[config.mk]
export PLATFORM = ihp-sg13g2
export DESIGN_NAME = writeback_arbiter
export DESIGN_NICKNAME = d
export VERILOG_FILES = /design/src/rtl/writeback_arbiter.sv
export SDC_FILE = /design/constraint.sdc
export NUM_CORES = 1
export LEC_CHECK = 0
export BUFFER_PORTS_ARGS = -buffer_cell sg13g2_buf_2
export CORE_AREA = 20 20 291 294
export DETAILED_ROUTE_END_ITERATION = 8
export DIE_AREA = 0 0 311 314
export GPL_TIMING_DRIVEN = 1
export PLACE_DENSITY = 0.8
export SETUP_SLACK_MARGIN = 0.5
export SLEW_MARGIN = 20
export SYNTH_ARGS = -nofsm -noshare
export SYNTH_HDL_FRONTEND = slang
export SYNTH_SLANG_ARGS = --single-unit
[constraint.sdc]
create_clock -name clk -period 1.7 [get_ports clk]
set_input_delay 0 -clock clk [delete_from_list [all_inputs] [get_ports clk]]
set_output_delay 0 -clock clk [all_outputs]
set_load 0.01 [all_outputs]
[src/rtl/writeback_arbiter.sv]
// Write-back arbiter: buffers adder/multiplier/memory results in per-unit FIFOs
// and issues one acknowledged register-file write at a time, round-robin.
module writeback_arbiter #(
  parameter int unsigned FIFO_DEPTH  = 4,
  parameter int unsigned DATA_WIDTH  = 32,
  parameter int unsigned ADDR_WIDTH  = 5,
  parameter int unsigned ACK_TIMEOUT = 16
) (
  input  logic                                  clk,
  input  logic                                  reset,
  input  logic                                  adder_valid,
  input  logic [ADDR_WIDTH-1:0]                 adder_dest,
  input  logic [DATA_WIDTH-1:0]                 adder_result,
  output logic                                  adder_ready,
  input  logic                                  mult_valid,
  input  logic [ADDR_WIDTH-1:0]                 mult_dest,
  input  logic [DATA_WIDTH-1:0]                 mult_result,
  output logic                                  mult_ready,
  input  logic                                  mem_valid,
  input  logic [ADDR_WIDTH-1:0]                 mem_dest,
  input  logic [DATA_WIDTH-1:0]                 mem_result,
  output logic                                  mem_ready,
  output logic                                  wb_write_enable,
  output logic [ADDR_WIDTH-1:0]                 wb_write_dest,
  output logic [DATA_WIDTH-1:0]                 wb_write_data,
  output logic [1:0]                            wb_unit,
  input  logic                                  wb_ack,
  output logic [$clog2(3*FIFO_DEPTH+1)-1:0]     pending_count,
  output logic                                  timeout_error
);

  localparam int unsigned NUM_UNITS = 3;
  localparam int unsigned PTR_W     = $clog2(FIFO_DEPTH);
  localparam int unsigned CNT_W     = $clog2(FIFO_DEPTH + 1);
  localparam int unsigned PEND_W    = $clog2(3 * FIFO_DEPTH + 1);
  localparam int unsigned TMO_W     = ($clog2(ACK_TIMEOUT) > 0) ? $clog2(ACK_TIMEOUT) : 1;
  localparam int unsigned ENTRY_W   = ADDR_WIDTH + DATA_WIDTH;

  typedef enum logic [1:0] {S_IDLE, S_WAIT_ACK, S_GAP} state_t;

  state_t                state;
  logic [1:0]            rr_ptr;
  logic [TMO_W-1:0]      tmo_cnt;

  logic [NUM_UNITS-1:0]  in_valid;
  logic [ADDR_WIDTH-1:0] in_dest [NUM_UNITS];
  logic [DATA_WIDTH-1:0] in_data [NUM_UNITS];

  logic [ENTRY_W-1:0]    fifo_mem [NUM_UNITS][FIFO_DEPTH];
  logic [PTR_W-1:0]      wr_ptr   [NUM_UNITS];
  logic [PTR_W-1:0]      rd_ptr   [NUM_UNITS];
  logic [CNT_W-1:0]      cnt      [NUM_UNITS];
  logic [CNT_W-1:0]      cnt_next [NUM_UNITS];
  logic [NUM_UNITS-1:0]  ready_q;

  logic [NUM_UNITS-1:0]  push;
  logic [NUM_UNITS-1:0]  pop;
  logic                  pop_any;
  logic                  tmo_last;
  logic                  grant_valid;
  logic [1:0]            grant_unit;
  logic [2:0]            cand;
  logic [ENTRY_W-1:0]    head_sel;
  logic [PEND_W-1:0]     pending_next;

  assign in_valid   = {mem_valid, mult_valid, adder_valid};
  assign in_dest[0] = adder_dest;
  assign in_dest[1] = mult_dest;
  assign in_dest[2] = mem_dest;
  assign in_data[0] = adder_result;
  assign in_data[1] = mult_result;
  assign in_data[2] = mem_result;

  assign adder_ready = ready_q[0];
  assign mult_ready  = ready_q[1];
  assign mem_ready   = ready_q[2];

  // Handshake, pop, round-robin grant and occupancy bookkeeping
  always_comb begin
    push         = '0;
    pop          = '0;
    grant_valid  = 1'b0;
    grant_unit   = 2'd0;
    cand         = 3'd0;
    head_sel     = '0;
    tmo_last     = (tmo_cnt == TMO_W'(ACK_TIMEOUT - 1));
    pop_any      = (state == S_WAIT_ACK) && (wb_ack || tmo_last);
    for (int u = 0; u < NUM_UNITS; u++) begin
      // dest 0 is handshaken but never buffered
      push[u]     = in_valid[u] && ready_q[u] && (in_dest[u] != '0);
      pop[u]      = pop_any && (wb_unit == 2'(u));
      cnt_next[u] = cnt[u] + CNT_W'(push[u]) - CNT_W'(pop[u]);
    end
    for (int i = 0; i < NUM_UNITS; i++) begin
      cand = 3'(rr_ptr) + 3'(i);
      if (cand >= 3'd3) cand = cand - 3'd3;
      for (int u = 0; u < NUM_UNITS; u++) begin
        if (!grant_valid && (cand == 3'(u)) && (cnt[u] != '0)) begin
          grant_valid = 1'b1;
          grant_unit  = 2'(u);
        end
      end
    end
    for (int u = 0; u < NUM_UNITS; u++) begin
      if (grant_unit == 2'(u)) head_sel = fifo_mem[u][rd_ptr[u]];
    end
    pending_next = pending_count + PEND_W'(push[0]) + PEND_W'(push[1])
                 + PEND_W'(push[2]) - PEND_W'(pop_any);
  end

  // FIFO storage; contents need no reset since pointers define validity
  always_ff @(posedge clk) begin
    for (int u = 0; u < NUM_UNITS; u++) begin
      if (push[u]) fifo_mem[u][wr_ptr[u]] <= {in_dest[u], in_data[u]};
    end
  end

  // FIFO pointers, occupancy, registered ready and total pending count
  always_ff @(posedge clk) begin
    if (!reset) begin
      for (int u = 0; u < NUM_UNITS; u++) begin
        wr_ptr[u] <= '0;
        rd_ptr[u] <= '0;
        cnt[u]    <= '0;
      end
      ready_q       <= '1;
      pending_count <= '0;
    end else begin
      for (int u = 0; u < NUM_UNITS; u++) begin
        if (push[u]) wr_ptr[u] <= wr_ptr[u] + PTR_W'(1);
        if (pop[u])  rd_ptr[u] <= rd_ptr[u] + PTR_W'(1);
        cnt[u]     <= cnt_next[u];
        ready_q[u] <= (cnt_next[u] != CNT_W'(FIFO_DEPTH));
      end
      pending_count <= pending_next;
    end
  end

  // Issue FSM: grant in IDLE, hold until ack or timeout, then one GAP cycle
  always_ff @(posedge clk) begin
    if (!reset) begin
      state           <= S_IDLE;
      rr_ptr          <= 2'd0;
      tmo_cnt         <= '0;
      wb_write_enable <= 1'b0;
      wb_write_dest   <= '0;
      wb_write_data   <= '0;
      wb_unit         <= 2'd0;
      timeout_error   <= 1'b0;
    end else begin
      case (state)
        S_IDLE: begin
          if (grant_valid) begin
            wb_write_enable <= 1'b1;
            {wb_write_dest, wb_write_data} <= head_sel;
            wb_unit         <= grant_unit;
            rr_ptr          <= (grant_unit == 2'd2) ? 2'd0 : grant_unit + 2'd1;
            tmo_cnt         <= '0;
            state           <= S_WAIT_ACK;
          end
        end
        S_WAIT_ACK: begin
          if (wb_ack) begin
            wb_write_enable <= 1'b0;
            state           <= S_GAP;
          end else if (tmo_last) begin
            timeout_error   <= 1'b1;
            wb_write_enable <= 1'b0;
            state           <= S_GAP;
          end else begin
            tmo_cnt <= tmo_cnt + TMO_W'(1);
          end
        end
        S_GAP: state <= S_IDLE;
        default: state <= S_IDLE;
      endcase
    end
  end

endmodule
==> results.sh, run 1 <==
export IMPL_routed_wl_um=93660
export IMPL_core_area_um2=72660
export IMPL_start_util_pct=59.91
export IMPL_vdd_drop_max_uv=23670
export IMPL_routed_via_density=6.172
export IMPL_required_ps=1980
export IMPL_portBuffers=164
export IMPL_crit_buf_inv=2
export IMPL_die_y_um=314
export IMPL_setup_slack_ps=237.6
export IMPL_multi_input_area_um2=16420
export IMPL_syn_instance_count=1634
export IMPL_p_sw_share_pct=20.11
export IMPL_cts_max_level=4
export IMPL_fp_dieW_um=311
export IMPL_critical_path_class="register to register"
export IMPL_drc=0
export IMPL_drv_fanout=1
export IMPL_synth_top_area_share_pct=58.52
export IMPL_synth_top_area_cell="dfrbpq_1"
export IMPL_clock_latency_ps=410
export IMPL_overflow=0
export IMPL_whs_path_depth=6
export IMPL_place_ws_ps=98.67
export IMPL_yosys_warnings=3
export IMPL_io_pins=165
export IMPL_endpoint_kind="register"
export IMPL_area_growth_synth_to_final_pct=34.77
export IMPL_p_clk_share_pct=27.4
export IMPL_regArea_um2=25510
export IMPL_critPathTopFamily="compound AO/OA/AOI/OAI gates"
export IMPL_cpPeakStageDelay_ps=220
export IMPL_grt_pass1_wl_um=130700
export IMPL_grt_pass1_vias=17180
export IMPL_final_hold_viol_count=0
export IMPL_syn_mean_instance_area_um2=26.64
export IMPL_rows=71
export IMPL_clock_sinks=520
export IMPL_fin_crit_ps=1462
export IMPL_drv_cap=0
export IMPL_yosys_most_used_dff="dfrbpq_1"
export IMPL_dpl_hpwl_um=62140
export IMPL_synth_compound_gate_area_share_pct=4.030
export IMPL_leakage_nw=1490
export IMPL_path_depth=8
export IMPL_comb_power_share_pct=17.9
export IMPL_worst_pin_slew_ps=326.1
export IMPL_hold_ws_ps=97.16
export IMPL_drive_above_1_share_pct=19.80
export IMPL_finalMaxSlewViolations=0
export IMPL_grt_usage_pct=11.48
export IMPL_relSlewSlack_pct=86.99
export IMPL_rrSetupSlack_ps=240
export IMPL_powerDensity_nw_per_um2=753.1
export IMPL_nNetsFinal=2796
export IMPL_synth_seq_area_share_pct=58.52
export IMPL_setup_viol_count_final=0
export IMPL_sequentialPowerShare_pct=54.7
export IMPL_antenna_found_initial=0
export IMPL_path_clk_slew_ps=30
export IMPL_status="finished with violations"
export IMPL_rsz0062_at_grt="yes"
export IMPL_start_kind="register"
export IMPL_violations="fanout limit"
export IMPL_skew_ps=9.754
export IMPL_power_switching_w=0.008885
export IMPL_synth_xor_area_share_pct=0.9003
export IMPL_cts_buffers=82
export IMPL_synth_comb_area_leader="multiplexers"
export IMPL_clk_path_buf_depth=3
export IMPL_grt_max_degree=17
export IMPL_layout_worst_path_cycle_share_pct=86.03
export IMPL_num_fill_cells=2227
export IMPL_max_freq_ghz=0.6838
export IMPL_synth_most_common_cell="dfrbpq_1"
export IMPL_drt_iter0_drc=885
export IMPL_synth_common_cells="dfrbpq_1 (520), mux2_1 (444), mux4_1 (111)"
export IMPL_cp_common_cell="a221oi_1"
export IMPL_slowest_stage="a221oi_1"
export IMPL_taps=0
export IMPL_synth_seq_cells=520
export IMPL_holdCritPathClass="primary input to register"
export IMPL_syn_area_um2=43530
export IMPL_synth_area_top_cells="dfrbpq_1 (59%), mux2_1 (19%), mux4_1 (9.7%)"
export IMPL_fin_util_pct=80.74
export IMPL_reg2reg_depth=8
export IMPL_ant_nets=0
export IMPL_dieArea_um2=97650
export IMPL_cp_arrival_ps=1740
export IMPL_synth_area_mux_share_pct=28.27
export IMPL_gp_congestion=0.5105
export IMPL_synthSimpleGateAreaFrac_pct=3.964
export IMPL_setup_tns_ps=0
export IMPL_cp_max_fo=8
export IMPL_vias=16610
export IMPL_post_drt_wl_per_cell_um=34.79
export IMPL_diodes=0
export IMPL_cts_tree="built"
export IMPL_cts_root_buffer="buf_8"
export IMPL_first_pass_iters=4
export IMPL_crit_chain="nor3_2 > o21ai_1 > a221oi_1 > nor2_2 > buf_2 > buf_8 > a221oi_1 > a21oi_1"
export IMPL_p_int_w=0.03529
export IMPL_synth_distinct_cells=37
==> layout by cell type (no fill, tap or decap), drive strengths merged <==
cell         instances
a22oi                3
o21ai               52
nand3b               2
nand3               17
inv                 16
nor2                49
mux2               445
and2                45
a21oi               61
or2                  1
a21o                 6
buf                581
dfrbpq             520
and4                 1
nand2b               4
xnor2               22
nand2               26
nor2b                4
and3                 5
dlygate4sd2          1
a221oi              42
tiehi              520
dlygate4sd3        116
or4                  1
mux4               111
xor2                 5
nor4                 8
nor3                24
nand4                4
==> state kept, by name (all words and copies together) (netlist names) <==
signal / flops
cnt: 9
ready_q: 3
pending_count: 4
fifo_mem: 444
wb_write_dest: 5
wb_write_data: 32
timeout_error: 1
wb_write_enable: 1
state: 2
rd_ptr: 6
rr_ptr: 1
tmo_cnt: 4
wr_ptr: 6
wb_unit: 2
==> power by group through the flow <==
stage               sequential (W)  combinational (W)  clock [W]
floorplan                   0.0235            0.00468          0
detailed placement          0.0242            0.00622          0
global placement            0.0240            0.00600          0
finish                      0.0242            0.00790     0.0121
CTS                         0.0241            0.00705     0.0121
global route                0.0245            0.00842     0.0125
==> cell type report <==
cell class,count,share of cell area (%)
Sequential cell,520,43.48
Tie cell,520,6.433
Inverter,16,0.1577
Multi-Input combinational cell,938,27.99
Timing Repair Buffer,601,14.48
Clock buffer,97,7.463
==> logic make-up after synthesis <==
group                     after synthesis
DFF                                   520
AOI/OAI and AO/OA                     164
muxes                                 556
and+or+nand+nor                       191
other                                   1
xor gates and xnor gates               27
buffers and inverters                 175
==> per-stage QoR <==
stage          power (W)  area (um2)  cells
2_1_floorplan    0.02821       47400   2153
3_3_place_gp     0.03001       48740   2351
3_5_place_dp     0.03040       48750   2352
4_1_cts          0.04323       56530   2648
5_1_grt          0.04543       58670   2692
6_report         0.04418       58670   2692
==> worst min-delay path, stage by stage <==
cell,delay (ps)
buf_2,60
nor4_1,70
a21oi_2,130
nand2_2,90
xnor2_1,100
nor2_1,30
==> final timing paths <==
path	to	from
hold / removal	wr_ptr[0][3]$_SDFFCE_PN0P_	mult_dest[3]
hold reg to reg	fifo_mem[0][182]$_DFFE_PP_	fifo_mem[0][182]$_DFFE_PP_
setup / recovery	wb_write_dest[4]$_SDFFE_PN0P_	cnt[0][8]$_SDFF_PN0_
setup reg to reg	wb_write_dest[4]$_SDFFE_PN0P_	cnt[0][8]$_SDFF_PN0_
==> per-layer routing <==
metal,vias to the layer above,wire [um],GRT usage [%]
Metal5,-,44,0
Metal4,2,4168,0.3764
Metal1,8134,-,-
Metal3,462,36750,16.88
Metal2,8016,52690,30.18
==> repair_timing <==
| action | in CTS | in global routing |
|---|---|---|
| hold endpoints to repair | 471 | 0 |
| hold buffers | 117 | 0 |
| gates cloned | 0 | 0 |
| setup endpoints to repair | 460 | 442 |
| pin swaps | 46 | 65 |
| resized for setup | 173 | 199 |
| setup buffers | 82 | 44 |
Note: power is estimated with default switching activity, not from simulation.
==> run 2: changes to the inputs <==
- CELL_PAD_IN_SITES_DETAIL_PLACEMENT: unset -> 1
- CELL_PAD_IN_SITES_GLOBAL_PLACEMENT: unset -> 2
- CORE_AREA: 20 20 291 294 -> 20 20 329 332
- DIE_AREA: 0 0 311 314 -> 0 0 349 352
==> results.sh, run 2 (synthesized netlist as in run 1, its figures left out) <==
export IMPL_status="finished with violations"
export IMPL_violations="fanout limit"
export IMPL_nNetsFinal=2797
export IMPL_grt_pass1_wl_um=135400
export IMPL_first_pass_iters=5
export IMPL_setup_tns_ps=0
export IMPL_cp_max_fo=5
export IMPL_routed_via_density=5.730
export IMPL_max_freq_ghz=0.7311
export IMPL_dieArea_um2=122800
export IMPL_largest_reg_flops=444
export IMPL_clk_path_buf_depth=3
export IMPL_final_hold_viol_count=0
export IMPL_die_y_um=352
export IMPL_diodes=0
export IMPL_leakage_nw=2555
export IMPL_p_clk_share_pct=27.8
export IMPL_required_ps=1910
export IMPL_sequentialPowerShare_pct=54.9
export IMPL_vias=15430
export IMPL_clock_sinks=520
export IMPL_vdd_drop_max_uv=7739
export IMPL_core_area_um2=94500
export IMPL_taps=0
export IMPL_antenna_found_initial=0
export IMPL_layout_worst_path_cycle_share_pct=80.46
export IMPL_drt_iter0_drc=567
export IMPL_endpoint_kind="register"
export IMPL_grt_max_degree=17
export IMPL_drc=0
export IMPL_layout_common_cells="tiehi (520), dfrbpq_1 (503), mux2_1 (444)"
export IMPL_cts_tree="built"
export IMPL_comb_power_share_pct=17.3
export IMPL_p_int_w=0.03527
export IMPL_post_drt_wl_per_cell_um=34.13
export IMPL_worst_pin_slew_ps=308.1
export IMPL_setup_viol_count_final=0
export IMPL_dpl_hpwl_um=67950
export IMPL_relSlewSlack_pct=87.71
export IMPL_power_switching_w=0.008619
export IMPL_powerDensity_nw_per_um2=758.4
export IMPL_cts_root_buffer="buf_16"
export IMPL_cts_max_level=4
export IMPL_drv_fanout=1
export IMPL_critical_path_class="register to register"
export IMPL_grt_usage_pct=9.638
export IMPL_path_clk_slew_ps=20
export IMPL_skew_ps=13.17
export IMPL_portBuffers=164
export IMPL_drv_cap=0
export IMPL_crit_chain="nor3_2 > buf_1 > buf_1 > buf_1 > a21oi_2 > nor2_2 > buf_1 > buf_2 > a221oi_1 > a21oi_1"
export IMPL_rsz0062_at_grt="yes"
export IMPL_area_growth_synth_to_final_pct=32.95
export IMPL_io_pins=165
export IMPL_slowest_stage="nor2_2"
export IMPL_cp_arrival_ps=1580
export IMPL_start_util_pct=46.06
export IMPL_layout_commonest_cell="tiehi"
export IMPL_cpPeakStageDelay_ps=190
export IMPL_finalMaxSlewViolations=0
export IMPL_cts_buffers=82
export IMPL_fp_dieW_um=349
export IMPL_overflow=0
export IMPL_rows=81
export IMPL_gp_congestion=0.5173
export IMPL_fin_util_pct=61.24
export IMPL_clock_latency_ps=340
export IMPL_p_sw_share_pct=19.64
export IMPL_holdCritPathClass="primary input to register"
export IMPL_grt_pass1_vias=17540
export IMPL_cp_common_cell="buf_1"
export IMPL_start_kind="register"
export IMPL_fin_crit_ps=1368
export IMPL_drive_above_1_share_pct=18.90
export IMPL_ant_nets=0
export IMPL_routed_wl_um=91910
## run 2: timing repair
action	4_1_cts	5_1_grt
setup buffers	61	64
endpoints found under the setup margin	432	369
pin swaps	62	56
hold buffers	115	0
hold endpoints to repair	460	0
gates resized for setup	178	106
## run 2: critical path, delay by kind of cell (launching register included)
family                 cells  cell delay (ps)
AO/OA/AOI/OAI              3              240
buffers and inverters      5              490
flip-flops                 1              180
AND/OR/NAND/NOR            2              320
## run 2: layer usage
metal	vias to the layer above	routed length, um	share of wire (%)	GRT usage [%]
Metal1	8136	-	-	-
Metal2	7201	49160	53	23.07
Metal3	94	42030	46	16.15
Metal4	0	721	0.78	0.02428
Metal5	-	0	0	0
## run 2: area by class of cell
| type | count | area [um2] |
|---|---|---|
| fill | 5204 | 36630 |
| sequential | 520 | 25510 |
| multi-input combinational | 938 | 16420 |
| timing repair buffer | 602 | 7675 |
| clock buffer | 97 | 4400 |
| tie | 520 | 3774 |
| inverter | 16 | 92.53 |
## run 2: per-stage QoR
step / setup slack, ps / hold slack [ps] / instances / instance area (um2) / total power (W)
after floorplan: 491.4 / 129.2 / 2153 / 47400 / 0.02821
after global placement: 110.1 / 217.1 / 2356 / 48880 / 0.03025
after detailed placement: 88.56 / 222.0 / 2356 / 48880 / 0.03055
after global routing: 224.4 / 49.15 / 2693 / 57870 / 0.04549
final: 332.2 / 71.36 / 2693 / 57870 / 0.04389
after CTS: 326.4 / 24.94 / 2629 / 56510 / 0.04356
## run 2: worst paths after layout
check	from	to	slack (ps)	cells past startpoint
max reg2reg	cnt[0][7]$_SDFF_PN0_	wb_write_data[20]$_SDFFE_PN0P_	330	10
min reg2reg	timeout_error$_SDFFE_PN0P_	timeout_error$_SDFFE_PN0P_	280	2
min	mult_valid	wr_ptr[0][3]$_SDFFCE_PN0P_	70	6
max	cnt[0][7]$_SDFF_PN0_	wb_write_data[20]$_SDFFE_PN0P_	330	10
## run 2: power groups by stage
stage	clock network, W	logic (W)	registers (W)
6_report	0.0122	0.00759	0.0241
5_1_grt	0.0128	0.00824	0.0245
4_1_cts	0.0123	0.00712	0.0242
3_5_place_dp	0	0.00629	0.0243
3_3_place_gp	0	0.00615	0.0241
2_1_floorplan	0	0.00468	0.0235
==> run 3: changes to the inputs <==
- ABC_AREA: unset -> 1
- CORE_AREA: 20 20 329 332 -> 20 20 350 353
- DIE_AREA: 0 0 349 352 -> 0 0 370 373
- PLACE_DENSITY: 0.8 -> 0.79
- clock period: 1.7 -> 1.4 ns (I/O delays scaled with it)
==> results.sh, run 3 <==
export IMPL_setup_tns_ps=-7355
export IMPL_cts_tree="built"
export IMPL_clock_latency_ps=350
export IMPL_drv_fanout=1
export IMPL_setup_viol_count_final=62
export IMPL_crit_chain="nor3_2 > buf_2 > nor2_2 > nor3_2 > and3_1 > nand2b_1 > nand3b_1 > buf_8 > inv_16 > buf_16 > buf_16 > buf_8 > o21ai_1 > a21oi_2"
export IMPL_required_ps=1620
export IMPL_drt_iter0_drc=1110
export IMPL_status="finished with violations"
export IMPL_routed_wl_um=120600
export IMPL_violations="fanout limit, setup timing"
export IMPL_powerDensity_nw_per_um2=1031
export IMPL_fp_dieW_um=370
export IMPL_synthSimpleGateAreaFrac_pct=12.81
export IMPL_slowest_stage="dfrbpq_2"
export IMPL_start_util_pct=39.82
export IMPL_largest_reg_flops=444
export IMPL_rsz0062_at_grt="yes"
export IMPL_final_hold_viol_count=0
export IMPL_cts_max_level=4
export IMPL_drc=0
export IMPL_vdd_drop_max_uv=85910
export IMPL_io_pins=165
export IMPL_ant_nets=0
export IMPL_area_growth_synth_to_final_pct=49.95
export IMPL_regArea_um2=25490
export IMPL_leakage_nw=2893
export IMPL_cts_root_buffer="buf_16"
export IMPL_multi_input_area_um2=15460
export IMPL_overflow=0
export IMPL_cpPeakStageDelay_ps=180
export IMPL_first_pass_iters=4
export IMPL_routed_via_density=5.636
export IMPL_start_kind="register"
export IMPL_clock_sinks=520
export IMPL_rows=87
export IMPL_die_y_um=373
export IMPL_portBuffers=164
export IMPL_crit_buf_inv=6
export IMPL_setup_slack_ps=-219.1
export IMPL_antenna_found_initial=0
export IMPL_syn_mean_instance_area_um2=16.33
export IMPL_synth_seq_area_share_pct=59.00
export IMPL_num_fill_cells=6822
export IMPL_synth_area_top_cells="dfrbpq_1 (59%), o21ai_1 (12%), nand2_1 (10%)"
export IMPL_yosys_warnings=3
export IMPL_cts_buffers=82
export IMPL_grt_max_degree=17
export IMPL_syn_area_um2=43180
export IMPL_layout_worst_path_cycle_share_pct=115.7
export IMPL_cp_arrival_ps=1840
export IMPL_critPathTopFamily="simple AND/OR/NAND/NOR gates"
export IMPL_relSlewSlack_pct=87.40
export IMPL_grt_usage_pct=10.89
export IMPL_synth_compound_gate_area_share_pct=20.99
export IMPL_synth_area_mux_share_pct=0
export IMPL_grt_pass1_vias=23160
export IMPL_synth_top_area_share_pct=59.00
export IMPL_skew_ps=23.03
export IMPL_fin_crit_ps=1619
export IMPL_yosys_most_used_dff="dfrbpq_1"
export IMPL_path_clk_slew_ps=30
export IMPL_drv_cap=0
export IMPL_clk_path_buf_depth=3
export IMPL_dieArea_um2=138000
export IMPL_synth_distinct_cells=29
export IMPL_taps=0
export IMPL_post_drt_wl_per_cell_um=30.35
export IMPL_synth_seq_cells=520
export IMPL_worst_pin_slew_ps=315.8
export IMPL_grt_pass1_wl_um=173700
export IMPL_dpl_hpwl_um=90230
export IMPL_layout_commonest_cell="o21ai_1"
export IMPL_syn_instance_count=2645
export IMPL_diodes=0
export IMPL_critical_path_class="register to register"
export IMPL_cp_max_fo=6
export IMPL_core_area_um2=108400
export IMPL_nNetsFinal=4079
export IMPL_synth_most_common_cell="nand2_1"
export IMPL_synth_xor_area_share_pct=0.5715
export IMPL_vias=22400
export IMPL_endpoint_kind="register"
export IMPL_synth_common_cells="nand2_1 (597), o21ai_1 (556), dfrbpq_1 (520)"
export IMPL_synth_comb_area_leader="compound AO/OA/AOI/OAI gates"
export IMPL_finalMaxSlewViolations=0
export IMPL_layout_common_cells="o21ai_1 (556), tiehi (520), dfrbpq_1 (513)"
export IMPL_holdCritPathClass="primary input to register"
export IMPL_gp_congestion=0.5077
export IMPL_max_freq_ghz=0.6176
export IMPL_place_ws_ps=-302.6
export IMPL_drive_above_1_share_pct=20.98
export IMPL_synth_top_area_cell="dfrbpq_1"
[run 3: cell count changes after synthesis, moves of 19 or more]
cell     delta
and2_1     -39
a22oi_1   +122
nand2_1   +571
buf_2      -47
inv_1     +194
mux2_1    -444
buf_1     +130
buf_4      -19
a21oi_1   +180
mux4_1    -111
o21ai_1   +504
[run 3: final timing paths]
| path | endpoint | from | slack [ps] | cells after the start |
|---|---|---|---|---|
| worst max register to register | wb_write_data[13]$_SDFFE_PN0P_ | cnt[0][3]$_SDFF_PN0_ | -220 | 14 |
| worst min register to register | fifo_mem[0][362]$_DFFE_PP_ | fifo_mem[0][362]$_DFFE_PP_ | 290 | 2 |
| worst min-delay path | wr_ptr[0][2]$_SDFFCE_PN0P_ | mult_valid | 80 | 8 |
| worst max-delay path | wb_write_data[13]$_SDFFE_PN0P_ | cnt[0][3]$_SDFF_PN0_ | -220 | 14 |
[run 3: final cells by class]
| class | instances | share of cell area (%) |
|---|---|---|
| tie cells | 520 | 5.828 |
| multi-input cells | 1698 | 23.87 |
| repair buffers | 924 | 22.15 |
| flip-flops and latches | 520 | 39.36 |
| clock buffers | 97 | 6.795 |
| inverters | 216 | 1.992 |
[run 3: what timing repair did]
item,CTS,global route
pin swaps,60,58
hold endpoints to repair,449,0
endpoints found under the setup margin,517,521
hold buffers,113,0
gates resized for setup,291,228
setup buffers,90,64
[run 3: kinds of logic (layout without fill, tap and decap cells)]
group	after synthesis	in the layout
flip-flops	520	520
buffers and inverters	426	1237
AO/OA/AOI/OAI	954	954
AND/OR/NAND/NOR	727	727
XOR/XNOR	17	17
other	1	520
[run 3: worst reg2reg max path: stages, from the launching register on]
cell	delay (ps)
dfrbpq_2	180
nor3_2	170
buf_2	130
nor2_2	40
nor3_2	100
and3_1	150
nand2b_1	80
nand3b_1	90
buf_8	120
inv_16	50
buf_16	80
buf_16	70
buf_8	70
o21ai_1	120
a21oi_2	60
[run 3: power breakdown]
part           internal (W)  switching (W)
logic                0.0100         0.0102
clock network        0.0100        0.00485
registers            0.0290        0.00267
[run 3: per-stage QoR]
stage | power (W) | hold WS [ps] | cells | util, % | area (um2)
final | 0.06677 | 79.11 | 3975 | 59.71 | 64750
after global routing | 0.06960 | 46.81 | 3975 | 59.71 | 64750
after CTS | 0.06429 | -25.42 | 3911 | 57.15 | 61970
after detailed placement | 0.04698 | 244.7 | 3611 | 48.34 | 52420
after global placement | 0.04617 | 237.9 | 3609 | 48.32 | 52400
after floorplan | 0.03997 | 129.4 | 3164 | - | 49000
[run 3: metal layers]
| metal | vias up | routed length [um] | GRT usage [%] |
|---|---|---|---|
| Metal1 | 11440 | - | - |
| Metal2 | 10590 | 67770 | 28.05 |
| Metal5 | - | 59 | 0 |
| Metal3 | 361 | 50000 | 16.57 |
| Metal4 | 4 | 2802 | 0.1599 |
